File: src/rtl/fetch_queue.sv
// Instruction fetch queue: single-outstanding fetch FSM feeding a DEPTH-entry FIFO.
// Define FETCH_QUEUE_BYPASS_EN to forward a response straight to decode when empty.
module fetch_queue #(
    parameter int AWIDTH   = 32,
    parameter int DWIDTH   = 32,
    parameter     BASEADDR = 32'h01000000,
    parameter int DEPTH    = 4
) (
    input  logic                     clk,
    input  logic                     rst,
    output logic                     imem_req_o,
    output logic [AWIDTH-1:0]        imem_addr_o,
    input  logic                     imem_ready_i,
    input  logic                     imem_rvalid_i,
    input  logic [DWIDTH-1:0]        imem_rdata_i,
    input  logic                     redirect_i,
    input  logic [AWIDTH-1:0]        redirect_pc_i,
    output logic                     valid_o,
    input  logic                     ready_i,
    output logic [DWIDTH-1:0]        insn_o,
    output logic [AWIDTH-1:0]        pc_o,
    output logic [$clog2(DEPTH):0]   count_o
);

    localparam int PW = $clog2(DEPTH);
    localparam int CW = PW + 1;
    localparam logic [DWIDTH-1:0] NOP = DWIDTH'(32'h00000013);

    typedef enum logic [1:0] {
        S_RUN,
        S_WAIT,
        S_DISCARD
    } state_t;

    state_t            state;
    logic [AWIDTH-1:0] fetch_pc;
    logic [AWIDTH-1:0] req_pc;
    logic [PW-1:0]     wr_ptr;
    logic [PW-1:0]     rd_ptr;
    logic [CW-1:0]     count;

    logic [AWIDTH-1:0] pc_mem   [DEPTH];
    logic [DWIDTH-1:0] insn_mem [DEPTH];

    logic full;
    logic empty;
    logic q_valid;
    logic byp;
    logic pop;
    logic push;

    assign full  = (count == CW'(DEPTH));
    assign empty = (count == '0);

    assign imem_req_o  = !rst && (state == S_RUN) && !full && !redirect_i;
    assign imem_addr_o = fetch_pc;

    assign q_valid = !rst && !empty && !redirect_i;

`ifdef FETCH_QUEUE_BYPASS_EN
    assign byp = !rst && empty && (state == S_WAIT) &&
                 imem_rvalid_i && !redirect_i;
`else
    assign byp = 1'b0;
`endif

    assign valid_o = q_valid | byp;
    assign pop     = q_valid & ready_i;
    assign push    = !rst && (state == S_WAIT) && imem_rvalid_i &&
                     !redirect_i && !(byp && ready_i);
    assign count_o = count;

    // Head selection: forwarded response, queue head, or idle NOP
    always_comb begin
        insn_o = NOP;
        pc_o   = '0;
        unique case (1'b1)
            byp: begin
                insn_o = imem_rdata_i;
                pc_o   = req_pc;
            end
            q_valid: begin
                insn_o = insn_mem[rd_ptr];
                pc_o   = pc_mem[rd_ptr];
            end
            default: ;
        endcase
    end

    // Queue storage write at the tail
    always_ff @(posedge clk) begin
        if (push) begin
            pc_mem[wr_ptr]   <= req_pc;
            insn_mem[wr_ptr] <= imem_rdata_i;
        end
    end

    // Fetch FSM, fetch PC and FIFO bookkeeping
    always_ff @(posedge clk) begin
        if (rst) begin
            state    <= S_RUN;
            fetch_pc <= AWIDTH'(BASEADDR);
            req_pc   <= AWIDTH'(BASEADDR);
            wr_ptr   <= '0;
            rd_ptr   <= '0;
            count    <= '0;
        end else if (redirect_i) begin
            wr_ptr   <= '0;
            rd_ptr   <= '0;
            count    <= '0;
            fetch_pc <= redirect_pc_i & ~AWIDTH'(3);
            // A response landing with the redirect closes the request,
            // so nothing is left to discard.
            unique case (state)
                S_WAIT:    state <= imem_rvalid_i ? S_RUN : S_DISCARD;
                S_DISCARD: if (imem_rvalid_i) state <= S_RUN;
                default:   ;
            endcase
        end else begin
            if (push) wr_ptr <= wr_ptr + PW'(1);
            if (pop)  rd_ptr <= rd_ptr + PW'(1);
            count <= count + CW'(push) - CW'(pop);
            unique case (state)
                S_RUN: begin
                    if (imem_req_o && imem_ready_i) begin
                        state    <= S_WAIT;
                        req_pc   <= fetch_pc;
                        fetch_pc <= fetch_pc + AWIDTH'(4);
                    end
                end
                S_WAIT:    if (imem_rvalid_i) state <= S_RUN;
                S_DISCARD: if (imem_rvalid_i) state <= S_RUN;
                default:   state <= S_RUN;
            endcase
        end
    end

endmodule

File: config.mk
export PLATFORM = asap7
export DESIGN_NAME = fetch_queue
export DESIGN_NICKNAME = d
export VERILOG_FILES = /design/src/rtl/fetch_queue.sv
export SDC_FILE = /design/constraint.sdc
export NUM_CORES = 1
export LEC_CHECK = 0
export BUFFER_PORTS_ARGS = -buffer_cell BUFx2_ASAP7_75t_R
export CAP_MARGIN = 15
export CORE_MARGIN = 1.5
export CORE_UTILIZATION = 25
export CORNER = BC
export CTS_CLUSTER_DIAMETER = 15
export DETAILED_ROUTE_END_ITERATION = 10
export HOLD_SLACK_MARGIN = 10.0
export SLEW_MARGIN = 20
export SYNTH_ARGS = -nofsm -noshare
export SYNTH_HDL_FRONTEND = slang
export SYNTH_SLANG_ARGS = --single-unit
File: constraint.sdc
# times in ps, capacitances in fF
create_clock -name clk -period 720 [get_ports clk]
set_clock_uncertainty 15 [all_clocks]
set_input_delay 180 -clock clk [delete_from_list [all_inputs] [get_ports clk]]
set_output_delay 180 -clock clk [all_outputs]
set_load 1 [all_outputs]
# After elaboration in Yosys (flattened, before gate mapping)
# Memory sizes are Yosys's and may differ from the RTL's. A register that Yosys moved wholly into a read port is not among the register bits.
# Index checks and enable logic that the tools add are counted.
# totals
regBits,73
in_bits,70
out_inout_bits,101
wordCells,61
memories,2
ram_bits,256
# classes
n_addsub,5
n_bitwise,2
n_reduce_logical,23
n_mux,17
n_eq_ne,5
# mem_list
memory,words,word_bits,read_ports,rd_ports_with_merged_regs,write_ports,line_no,rtl
insn_mem,4,32,1,1,1,43,logic [DWIDTH-1:0] insn_mem [DEPTH];
pc_mem,4,32,1,1,1,42,logic [AWIDTH-1:0] pc_mem [DEPTH];
# op_table
operator,n
$mux W32,5
$add A32 B3 Y32 const B,1
$mux W2,8
$logic_and A1 B1 Y1,9
$pmux W2 S2,2
$reduce_and A2 Y1,3
$add A2 B1 Y2 const B,2
$logic_not A1 Y1,4
$reduce_bool A2 Y1,2
$reduce_or A2 Y1,2
$add A3 B1 Y3,1
$eq A3 B3 Y1 const B,1
$logic_not A3 Y1,1
$ne A3 B1 Y1 const B,1
$ne A3 B2 Y1 const B,1
$reduce_and A3 Y1,1
$sub A3 B1 Y3,1
$eq A2 B1 Y1 const B,1
$eq A2 B2 Y1 const B,1
$logic_not A2 Y1,1
$mux W1,2
$and A1 B1 Y1,1
$not A1 Y1,1

# Logic depth before layout (Yosys ltp)
# Gate-level depths: netlist of run 1.
# depth
word_depth,8
depth_mapped,12
ltp_nobuf,9

# Worst setup path before layout of run 1
# No wires, ideal clock.
# synth_path
path_type,input to output
from,in rst
to,out pc_o[22]
required_time_ps,525.0
path_stages,7
slack_ps,213.7
n_path_buf,4
arrival_time_ps,311.3
path_cell_list,BUFx3 > OR2x2 > BUFx2 > AOI21x1 > BUFx2 > BUFx2 > OA21x2
# synth_via
elab_chain_cells,4
# synth_lines
item,line_no,rtl
from (decl),10,"input logic rst,"
$logic_not A1 Y1,58,assign q_valid = !rst && !empty && !redirect_i;
$logic_and A1 B1 Y1 (2 in series),58,
via valid_o,18,"output logic valid_o,"
$mux W32,77,unique case (1'b1)
to (decl),21,"output logic [AWIDTH-1:0] pc_o,"
# The timed path passes the listed nets, and every way through them passes these cells.

# Worst setup path after layout of run 1
# layout_path
from,in rst
to,out insn_o[26]
# layout_via
elab_chain_cells,4
# layout_lines
item,line_no,rtl
$logic_not A1 Y1,58,
$logic_and A1 B1 Y1 (2 in series),58,
$mux W32,77,
to (decl),20,"output logic [DWIDTH-1:0] insn_o,"
# No other way between the ends.

==> results of run 1 <==
[layout make-up]
cell class	instances	area, µm²	area share
multi-input combinational	1081	107	0.447
sequential	319	93.0	0.389
timing repair buffer	197	15.3	0.0638
tap	271	7.90	0.0331
inverter	171	7.48	0.0313
clock buffer	28	7.10	0.0297
clock inverter	6	1.15	0.00482
tie	4	0.175	0.000732
[cells in the mapped netlist (all sizes together)]
cell type  number  share of area
DFFHQN        319           0.43
NAND2         229          0.092
INV           171          0.034
OA211         160          0.086
AO21          145          0.058
BUF           136          0.047
OA21          136          0.064
NOR2          114          0.046
AND2          105          0.042
AOI21          76          0.041
OR3            23         0.0095
AND3           10         0.0040
AND4            9         0.0042
AO32            9         0.0048
OR2             8         0.0032
OR4             8         0.0038
XNOR2           8         0.0060
OR5             6         0.0032
AND5            5         0.0027
AO221           5         0.0033
OAI21           5         0.0027
AO22            4         0.0024
AOI211          3         0.0024
NAND3           3         0.0022
NOR3            3         0.0022
OAI22           3         0.0020
AO211           1         0.0011
FA              1        0.00094
OA31            1         0.0010
TIELO           1        0.00020
XOR2            1        0.00074
[worst paths after layout]
check                startpoint         endpoint  slack [ps]  cells past startpoint
setup / recovery            rst       insn_o[26]         171                      7
hold / removal    pc_mem[1][17]    pc_mem[1][17]          22                      1
setup reg to reg       state[0]  insn_mem[0][28]         400                      6
hold reg to reg   pc_mem[1][17]    pc_mem[1][17]          22                      1
[sequential cells by signal, indices dropped and copies added (netlist names), named ones only]
register and flops:
count_o 3, imem_addr_o 30, insn_mem 128, pc_mem 120, rd_ptr 2, req_pc 30
state 2, wr_ptr 2
[through the flow]
| step | hold slack [ps] | utilization | cells | power [mW] |
|---|---|---|---|---|
| after floorplan | 21.5 | - | 1711 | 0.850 |
| after global placement | 22.2 | 0.268 | 2042 | 0.874 |
| after detailed placement | 22.6 | 0.268 | 2043 | 0.876 |
| after CTS | 22.8 | 0.278 | 2077 | 1.41 |
| after global routing | 23.2 | 0.278 | 2077 | 1.43 |
| final | 22.4 | 0.278 | 2077 | 1.40 |
[critical path: stages]
cell and delay (ps):
BUFx2 13, OR2x2 25, AOI21x1 33, BUFx10 29
BUFx3 28, OA21x2 20, BUFx2 13
[layer usage]
layer / up-vias / part of all wire / GRT usage
M1: 5844 / - / -
M4: 119 / 0.093 / 0.0175
M5: 0 / 0.022 / 0.00891
M7: - / 0 / 0
M6: 0 / 0 / 0
M2: 8152 / 0.43 / 0.135
M3: 761 / 0.46 / 0.108
[power by group through the flow]
| stage | sequential [mW] | combinational [mW] | clock [mW] |
|---|---|---|---|
| 3_3_place_gp | 0.761 | 0.114 | 0 |
| 3_5_place_dp | 0.761 | 0.115 | 0 |
| 4_1_cts | 0.739 | 0.115 | 0.553 |
| 6_report | 0.738 | 0.115 | 0.543 |
| 2_1_floorplan | 0.757 | 0.0933 | 0 |
| 5_1_grt | 0.739 | 0.121 | 0.573 |
[cell families after synthesis]
logic type,share of synthesized area
AOI/OAI and AO/OA,0.268
and+or+nand+nor,0.215
DFF,0.427
buffers and inverters,0.0816
xor gates and xnor gates,0.00670
adders and majority gates,0.000938
other,0.000201
==> results.json, run 1 <==
{
  "required_ps": 525,
  "numCtsBuffers": 20,
  "die_x_um": 32.5,
  "hold_path_class": "reg2reg",
  "die_area_um2": 1060,
  "cts_hold_buf": 0,
  "power_switching_share": 0.241,
  "maxSlewViolCount": 0,
  "drv.max_cap_violation_count": 0,
  "ys_warn_count": 1,
  "clock_power_share": 0.389,
  "max_freq_mhz": 1820,
  "netlist_instances": 1708,
  "seqPwrFrac": 0.529,
  "syn2layout_area_growth_pct": 9.80,
  "dr.pass1.iters": 4,
  "wl_m3_mm": 2.31,
  "coreArea_um2": 860,
  "status": "finished clean",
  "period_share": 0.763,
  "track_usage": 0.0556,
  "ys_seq_elements": 319,
  "post_dp_cell_area_um2": 231,
  "die_h_um": 32.5,
  "power_frac_comb": 0.082,
  "cp-start-kind": "input pin",
  "path_max_fanout": 15,
  "wl_per_cell_um": 2.44,
  "drive_gt1_frac": 0.364,
  "start_util": 0.253,
  "setup_tns_ps": 0,
  "cts.htree.levels": 1,
  "crit_type": "in2out",
  "port-buffer-count": 164,
  "netlist_area_um2": 218,
  "viasPerCell": 7.16,
  "pre_cts_ws_ps": 167,
  "cts_tree": "built",
  "p_sw_mw": 0.337,
  "arrival_ps": 355,
  "clock_latency_ps": 75,
  "layout.nets": 1865,
  "cts.path.max_buffers": 3,
  "grt_overflow": 0,
  "final_area_um2": 239,
  "ir_drop_uv": 1950,
  "fill_cells": 3688,
  "p_per_area_nw_per_um2": 5840,
  "drt-total-wl_mm": 5.06,
  "cts-root-buf": "BUFx8",
  "setup.worst_path.end_class": "output port",
  "relSlewSlack": 0.317,
  "m2_length_mm": 2.17,
  "grt_max_degree": 83,
  "grt_pass1_wl_mm": 7.67,
  "rsz0062_at_grt": "false",
  "post-cts-setup-buffers": 0,
  "clkTransAtPathRegs_ps": 15,
  "p_int_mw": 1.06,
  "grt_pass1_vias": 13600,
  "max_slew.worst_pin.slew_ps": 219,
  "cts_sinks": 319,
  "route.m4.wl_um": 471,
  "hold_violations": 0,
  "antenna_cells": 0,
  "dr.first_iter.drc_count": 422,
  "gp_congestion": 0.524,
  "route.detailed.drc": 0,
  "final_common_cell": "DFFHQNx1",
  "row_count": 108,
  "worst_slack_ps": 171,
  "finalSetupViolations": 0,
  "cts-resized-gates": 0,
  "io_pins": 171,
  "dp_hpwl_mm": 3.36,
  "ant_nets": 0,
  "final_cell_mix": "DFFHQNx1 (318), NAND2x1 (229), INVx1 (171)",
  "yosysSeqAreaShare": 0.427,
  "num_vias": 14900,
  "avgSynthCellArea_um2": 0.127,
  "fin_crit_ps": 549,
  "synth_cell_type_count": 37,
  "p_leak_nw": 168
}
No activity file was read; power rests on OpenSTA's default activity.
==> run 2: changes to the inputs <==
clock period = 490 ps   (was 720 ps; I/O delays follow)
==> run 2 against run 1 <==
  * Register-to-register slack got worse by 190 ps
  * Count of clock-buffer cells in the layout down 1
  * Sequential power rose by 46%
  * Combinational power grew 47%
  * Global-route usage is essentially flat
  * Non-clock buffer count grew 12
  * Setup slack got worse by 110 ps
  * Flip-flop and latch count stayed put
  * Final area grew 1.2%
  * Highest routed layer unchanged
  * Power grew 51%
  * Largest power group unchanged
==> results.json, run 2 (synthesis gave the netlist of run 1 again) <==
{
  "status": "finished clean",
  "path_max_fanout": 34,
  "port-buffer-count": 164,
  "timing.critical_path.cells": "BUFx3 > OA211x2 > OA21x2 > BUFx2",
  "max_freq_mhz": 2330,
  "drt-total-wl_mm": 5.02,
  "cts_sinks": 319,
  "setup_tns_ps": 0,
  "drive_gt1_frac": 0.369,
  "cts-root-buf": "BUFx8",
  "top_regs": "insn_mem (128), pc_mem (120)",
  "num_vias": 14900,
  "fill_cells": 3714,
  "setup.worst_path.end_class": "output port",
  "die_h_um": 32.5,
  "dr.first_iter.drc_count": 331,
  "grt_pass1_vias": 13900,
  "top_register": "insn_mem",
  "p_int_mw": 1.60,
  "max_slew.worst_pin.slew_ps": 131,
  "power_frac_comb": 0.080,
  "grt_max_degree": 52,
  "required_ps": 353,
  "antenna_cells": 0,
  "largest_reg_flops": 128,
  "relSlewSlack": 0.591,
  "cts.path.max_buffers": 3,
  "hold_path_class": "reg2reg",
  "die_area_um2": 1060,
  "syn2layout_area_growth_pct": 11.2,
  "dr.pass1.iters": 4,
  "clkTransAtPathRegs_ps": 14,
  "ir_drop_uv": 3520,
  "holdCritStartpoint": "pc_mem[0][7]",
  "slowest_stage": "DFFHQNx3",
  "clock_power_share": 0.407,
  "wl_per_cell_um": 2.40,
  "die_x_um": 32.5,
  "final_cell_mix": "DFFHQNx1 (318), NAND2x1 (229), INVx1 (171)",
  "maxSlewViolCount": 0,
  "cts_hold_buf": 0,
  "rsz0062_at_grt": "false",
  "crit_family": "flip-flops",
  "p_per_area_nw_per_um2": 8720,
  "max_stage_delay_ps": 83,
  "cp-start-kind": "flop",
  "crit_buf_inv": 2,
  "p_sw_mw": 0.512,
  "pre_cts_ws_ps": 66.0,
  "p_leak_nw": 172,
  "cts.htree.levels": 1,
  "grt_pass1_wl_mm": 7.67,
  "r2r_start": "state[0]",
  "numCtsBuffers": 20,
  "power_mw": 2.11,
  "post-cts-setup-buffers": 0,
  "drv.max_cap_violation_count": 0,
  "period_share": 0.877,
  "crit_type": "reg2out",
  "start_util": 0.253,
  "hold_violations": 0,
  "power_switching_share": 0.243,
  "layout.nets": 1877,
  "ant_nets": 0,
  "clock_latency_ps": 72,
  "fin_util": 0.281,
  "grt_overflow": 0,
  "track_usage": 0.0555,
  "cts_tree": "built",
  "fin_crit_ps": 430,
  "row_count": 108,
  "io_pins": 171,
  "seqPwrFrac": 0.513,
  "gp_congestion": 0.524,
  "route.detailed.drc": 0,
  "final_common_cell": "DFFHQNx1",
  "coreArea_um2": 860,
  "dp_hpwl_mm": 3.50,
  "worst_slack_ps": 60.3,
  "arrival_ps": 292,
  "finalSetupViolations": 0,
  "cts-resized-gates": 0,
  "viasPerCell": 7.11
}
run 2: final timing paths:
path | to | slack, ps | depth (start not counted)
worst max-delay path | pc_o[24] | 60 | 4
worst min-delay path | pc_mem[0][7] | 22 | 1
worst max register to register | insn_mem[2][29] | 206 | 6
worst min register to register | pc_mem[0][7] | 22 | 1
run 2: layer usage:
layer | global-route usage | wire length (µm)
M7 | 0 | 0
M6 | 0 | 0
M5 | 0.00824 | 98
M4 | 0.0162 | 449
M3 | 0.112 | 2360
M2 | 0.133 | 2120
run 2: power by group through the flow:
| stage | clock, mW | combinational (mW) | sequential [mW] |
|---|---|---|---|
| finish | 0.858 | 0.169 | 1.08 |
| global placement | 0 | 0.167 | 1.12 |
| detailed placement | 0 | 0.169 | 1.12 |
| CTS | 0.872 | 0.169 | 1.09 |
| floorplan | 0 | 0.137 | 1.11 |
| global route | 0.900 | 0.178 | 1.09 |
run 2: worst reg2reg max path, stage delays in order (launching register included):
cell and delay [ps]:
DFFHQNx1 51, INVx1 20, AND3x1 41, AND4x2 56, BUFx3 46, AND2x2 30
AO21x1 12
run 2: cell type report:
cell class              instances  area, µm²  area share
clock inverters                 9       1.97     0.00813
flip-flops and latches        319       93.0       0.385
multi-input cells            1081        107       0.442
inverters                     171       7.48      0.0309
repair buffers                209       16.9      0.0698
tie cells                       4      0.175    0.000723
clock buffers                  27       7.58      0.0313
well taps                     271       7.90      0.0327
run 2: metrics by stage:
stage	cell area [µm²]	hold WS (ps)	cells
after floorplan	218	21.5	1711
final	242	22.5	2091
after CTS	242	22.8	2091
after detailed placement	232	22.6	2055
after global placement	232	22.2	2055
after global routing	242	23.3	2091
==> run 3: changes to the inputs <==
PLACE_DENSITY = 0.44   (was default)
==> run 3 against run 2 <==
  * Clock power rose by 2.6%
  * Combinational power barely moved
  * Setup slack got worse by 8.0 ps
  * Critical path depth unchanged
  * Flip-flop and latch count unchanged
  * Count of clock-buffer cells in the layout grew 3
  * Critical endpoint is now insn_o[19]
  * Sequential share of layout area is essentially flat
  * Critical path type unchanged
==> results.json, run 3 (synthesis gave the netlist of run 1 again) <==
{
  "die_h_um": 32.5,
  "r2r_start": "state[0]",
  "worstHoldEndpoint": "pc_mem[0][25]",
  "post-cts-setup-buffers": 0,
  "p_sw_mw": 0.496,
  "dp_hpwl_mm": 3.55,
  "power_mw": 2.13,
  "worst-r2r-cell-count": 6,
  "syn2layout_area_growth_pct": 11.2,
  "route.detailed.drc": 0,
  "setup_tns_ps": 0,
  "dr.first_iter.drc_count": 364,
  "drive_gt1_frac": 0.371,
  "coreArea_um2": 860,
  "power_frac_comb": 0.079,
  "numCtsBuffers": 20,
  "cp-start-kind": "flop",
  "largest_reg_flops": 128,
  "p_per_area_nw_per_um2": 8820,
  "max_slew.worst_pin.slew_ps": 144,
  "final_cell_mix": "DFFHQNx1 (318), NAND2x1 (229), INVx1 (171)",
  "relSlewSlack": 0.551,
  "port-buffer-count": 164,
  "cts_tree": "built",
  "p_leak_nw": 173,
  "final_common_cell": "DFFHQNx1",
  "m2_length_mm": 2.46,
  "cts.htree.levels": 1,
  "clock_latency_ps": 72,
  "grt_pass1_wl_mm": 8.01,
  "cts.path.max_buffers": 3,
  "ir_drop_uv": 2620,
  "clkTransAtPathRegs_ps": 14,
  "cts_hold_buf": 0,
  "hold_path_class": "reg2reg",
  "path_max_fanout": 42,
  "final_area_um2": 242,
  "die_x_um": 32.5,
  "grt_overflow": 0,
  "grt_pass1_vias": 13600,
  "reg2reg_setup_slack_ps": 196,
  "placed_cells": 2059,
  "antenna_cells": 0,
  "hold_violations": 0,
  "cts-root-buf": "BUFx8",
  "p_int_mw": 1.64,
  "post_dp_cell_area_um2": 233,
  "wl_m3_mm": 2.37,
  "maxSlewViolCount": 0,
  "clock_power_share": 0.413,
  "period_share": 0.893,
  "row_count": 108,
  "fin_crit_ps": 438,
  "status": "finished clean",
  "route.m4.wl_um": 367,
  "cts_sinks": 319,
  "rsz0062_at_grt": "false",
  "max_freq_mhz": 2280,
  "num_vias": 14700,
  "grt_max_degree": 66,
  "wl_per_cell_um": 2.55,
  "gp_congestion": 0.529,
  "die_area_um2": 1060,
  "finalSetupViolations": 0,
  "cts-resized-gates": 0,
  "setup.worst_path.end_class": "output port",
  "stdcell_count": 2095,
  "r2r-end": "insn_mem[3][7]",
  "crit_type": "reg2out",
  "start_util": 0.253,
  "required_ps": 353,
  "drt-total-wl_mm": 5.33,
  "viasPerCell": 7.02,
  "dr.pass1.iters": 4,
  "io_pins": 171,
  "holdCritStartpoint": "pc_mem[0][25]",
  "hold_path_depth": 1,
  "power_switching_share": 0.233,
  "track_usage": 0.0589,
  "layout.nets": 1881,
  "top_register": "insn_mem",
  "ant_nets": 0,
  "arrival_ps": 300,
  "seqPwrFrac": 0.508,
  "top_regs": "insn_mem (128), pc_mem (120)",
  "drv.max_cap_violation_count": 0
}
==> run 3: worst max-delay path by stage <==
stage / start / endpoint / slack (ps) / cells after the start
3_3_place_gp: redirect_i / insn_o[22] / 71 / 6
5_1_grt: flop / pc_o[16] / 35 / 5
3_5_place_dp: redirect_i / pc_o[17] / 68 / 6
4_1_cts: flop / pc_o[16] / 51 / 5
6_report: flop / insn_o[19] / 52 / 4
2_1_floorplan: rst / pc_o[22] / 99 / 7
==> run 3: power groups by stage <==
| stage | clock network, mW | registers [mW] | logic [mW] |
|---|---|---|---|
| floorplan | 0 | 1.11 | 0.137 |
| global placement | 0 | 1.12 | 0.169 |
| detailed placement | 0 | 1.12 | 0.169 |
| CTS | 0.899 | 1.09 | 0.170 |
| global route | 0.926 | 1.09 | 0.178 |
| finish | 0.880 | 1.08 | 0.169 |
==> run 3: per-stage QoR <==
step           hold WS, ps   util  setup WS (ps)
2_1_floorplan         21.5      -           98.7
3_3_place_gp          22.3  0.271           71.5
3_5_place_dp          22.6  0.271           68.4
4_1_cts               22.8  0.282           51.0
5_1_grt               23.2  0.282           34.7
6_report              22.4  0.282           52.3
==> run 3: final cells by class <==
class                      count  area, µm²
sequential                   319       93.0
tap                          271       7.90
clock buffer                  30       8.41
fill                        3921        618
clock inverter                 6      0.802
timing repair buffer         213       17.3
tie                            4      0.175
multi-input combinational   1081        107
inverter                     171       7.48
==> run 3: layer usage <==
layer | vias up | track usage | part of all wire
M7 | - | 0 | 0
M6 | 0 | 0 | 0
M5 | 0 | 0.00969 | 0.026
M4 | 104 | 0.0166 | 0.069
M3 | 599 | 0.112 | 0.44
M2 | 8132 | 0.149 | 0.46
M1 | 5878 | - | -
==> run 3: critical path, cell delays in order (launching register included) <==
cell and delay [ps]:
DFFHQNx3 88, BUFx3 51, OA211x2 34, OA21x2 18
BUFx2 13
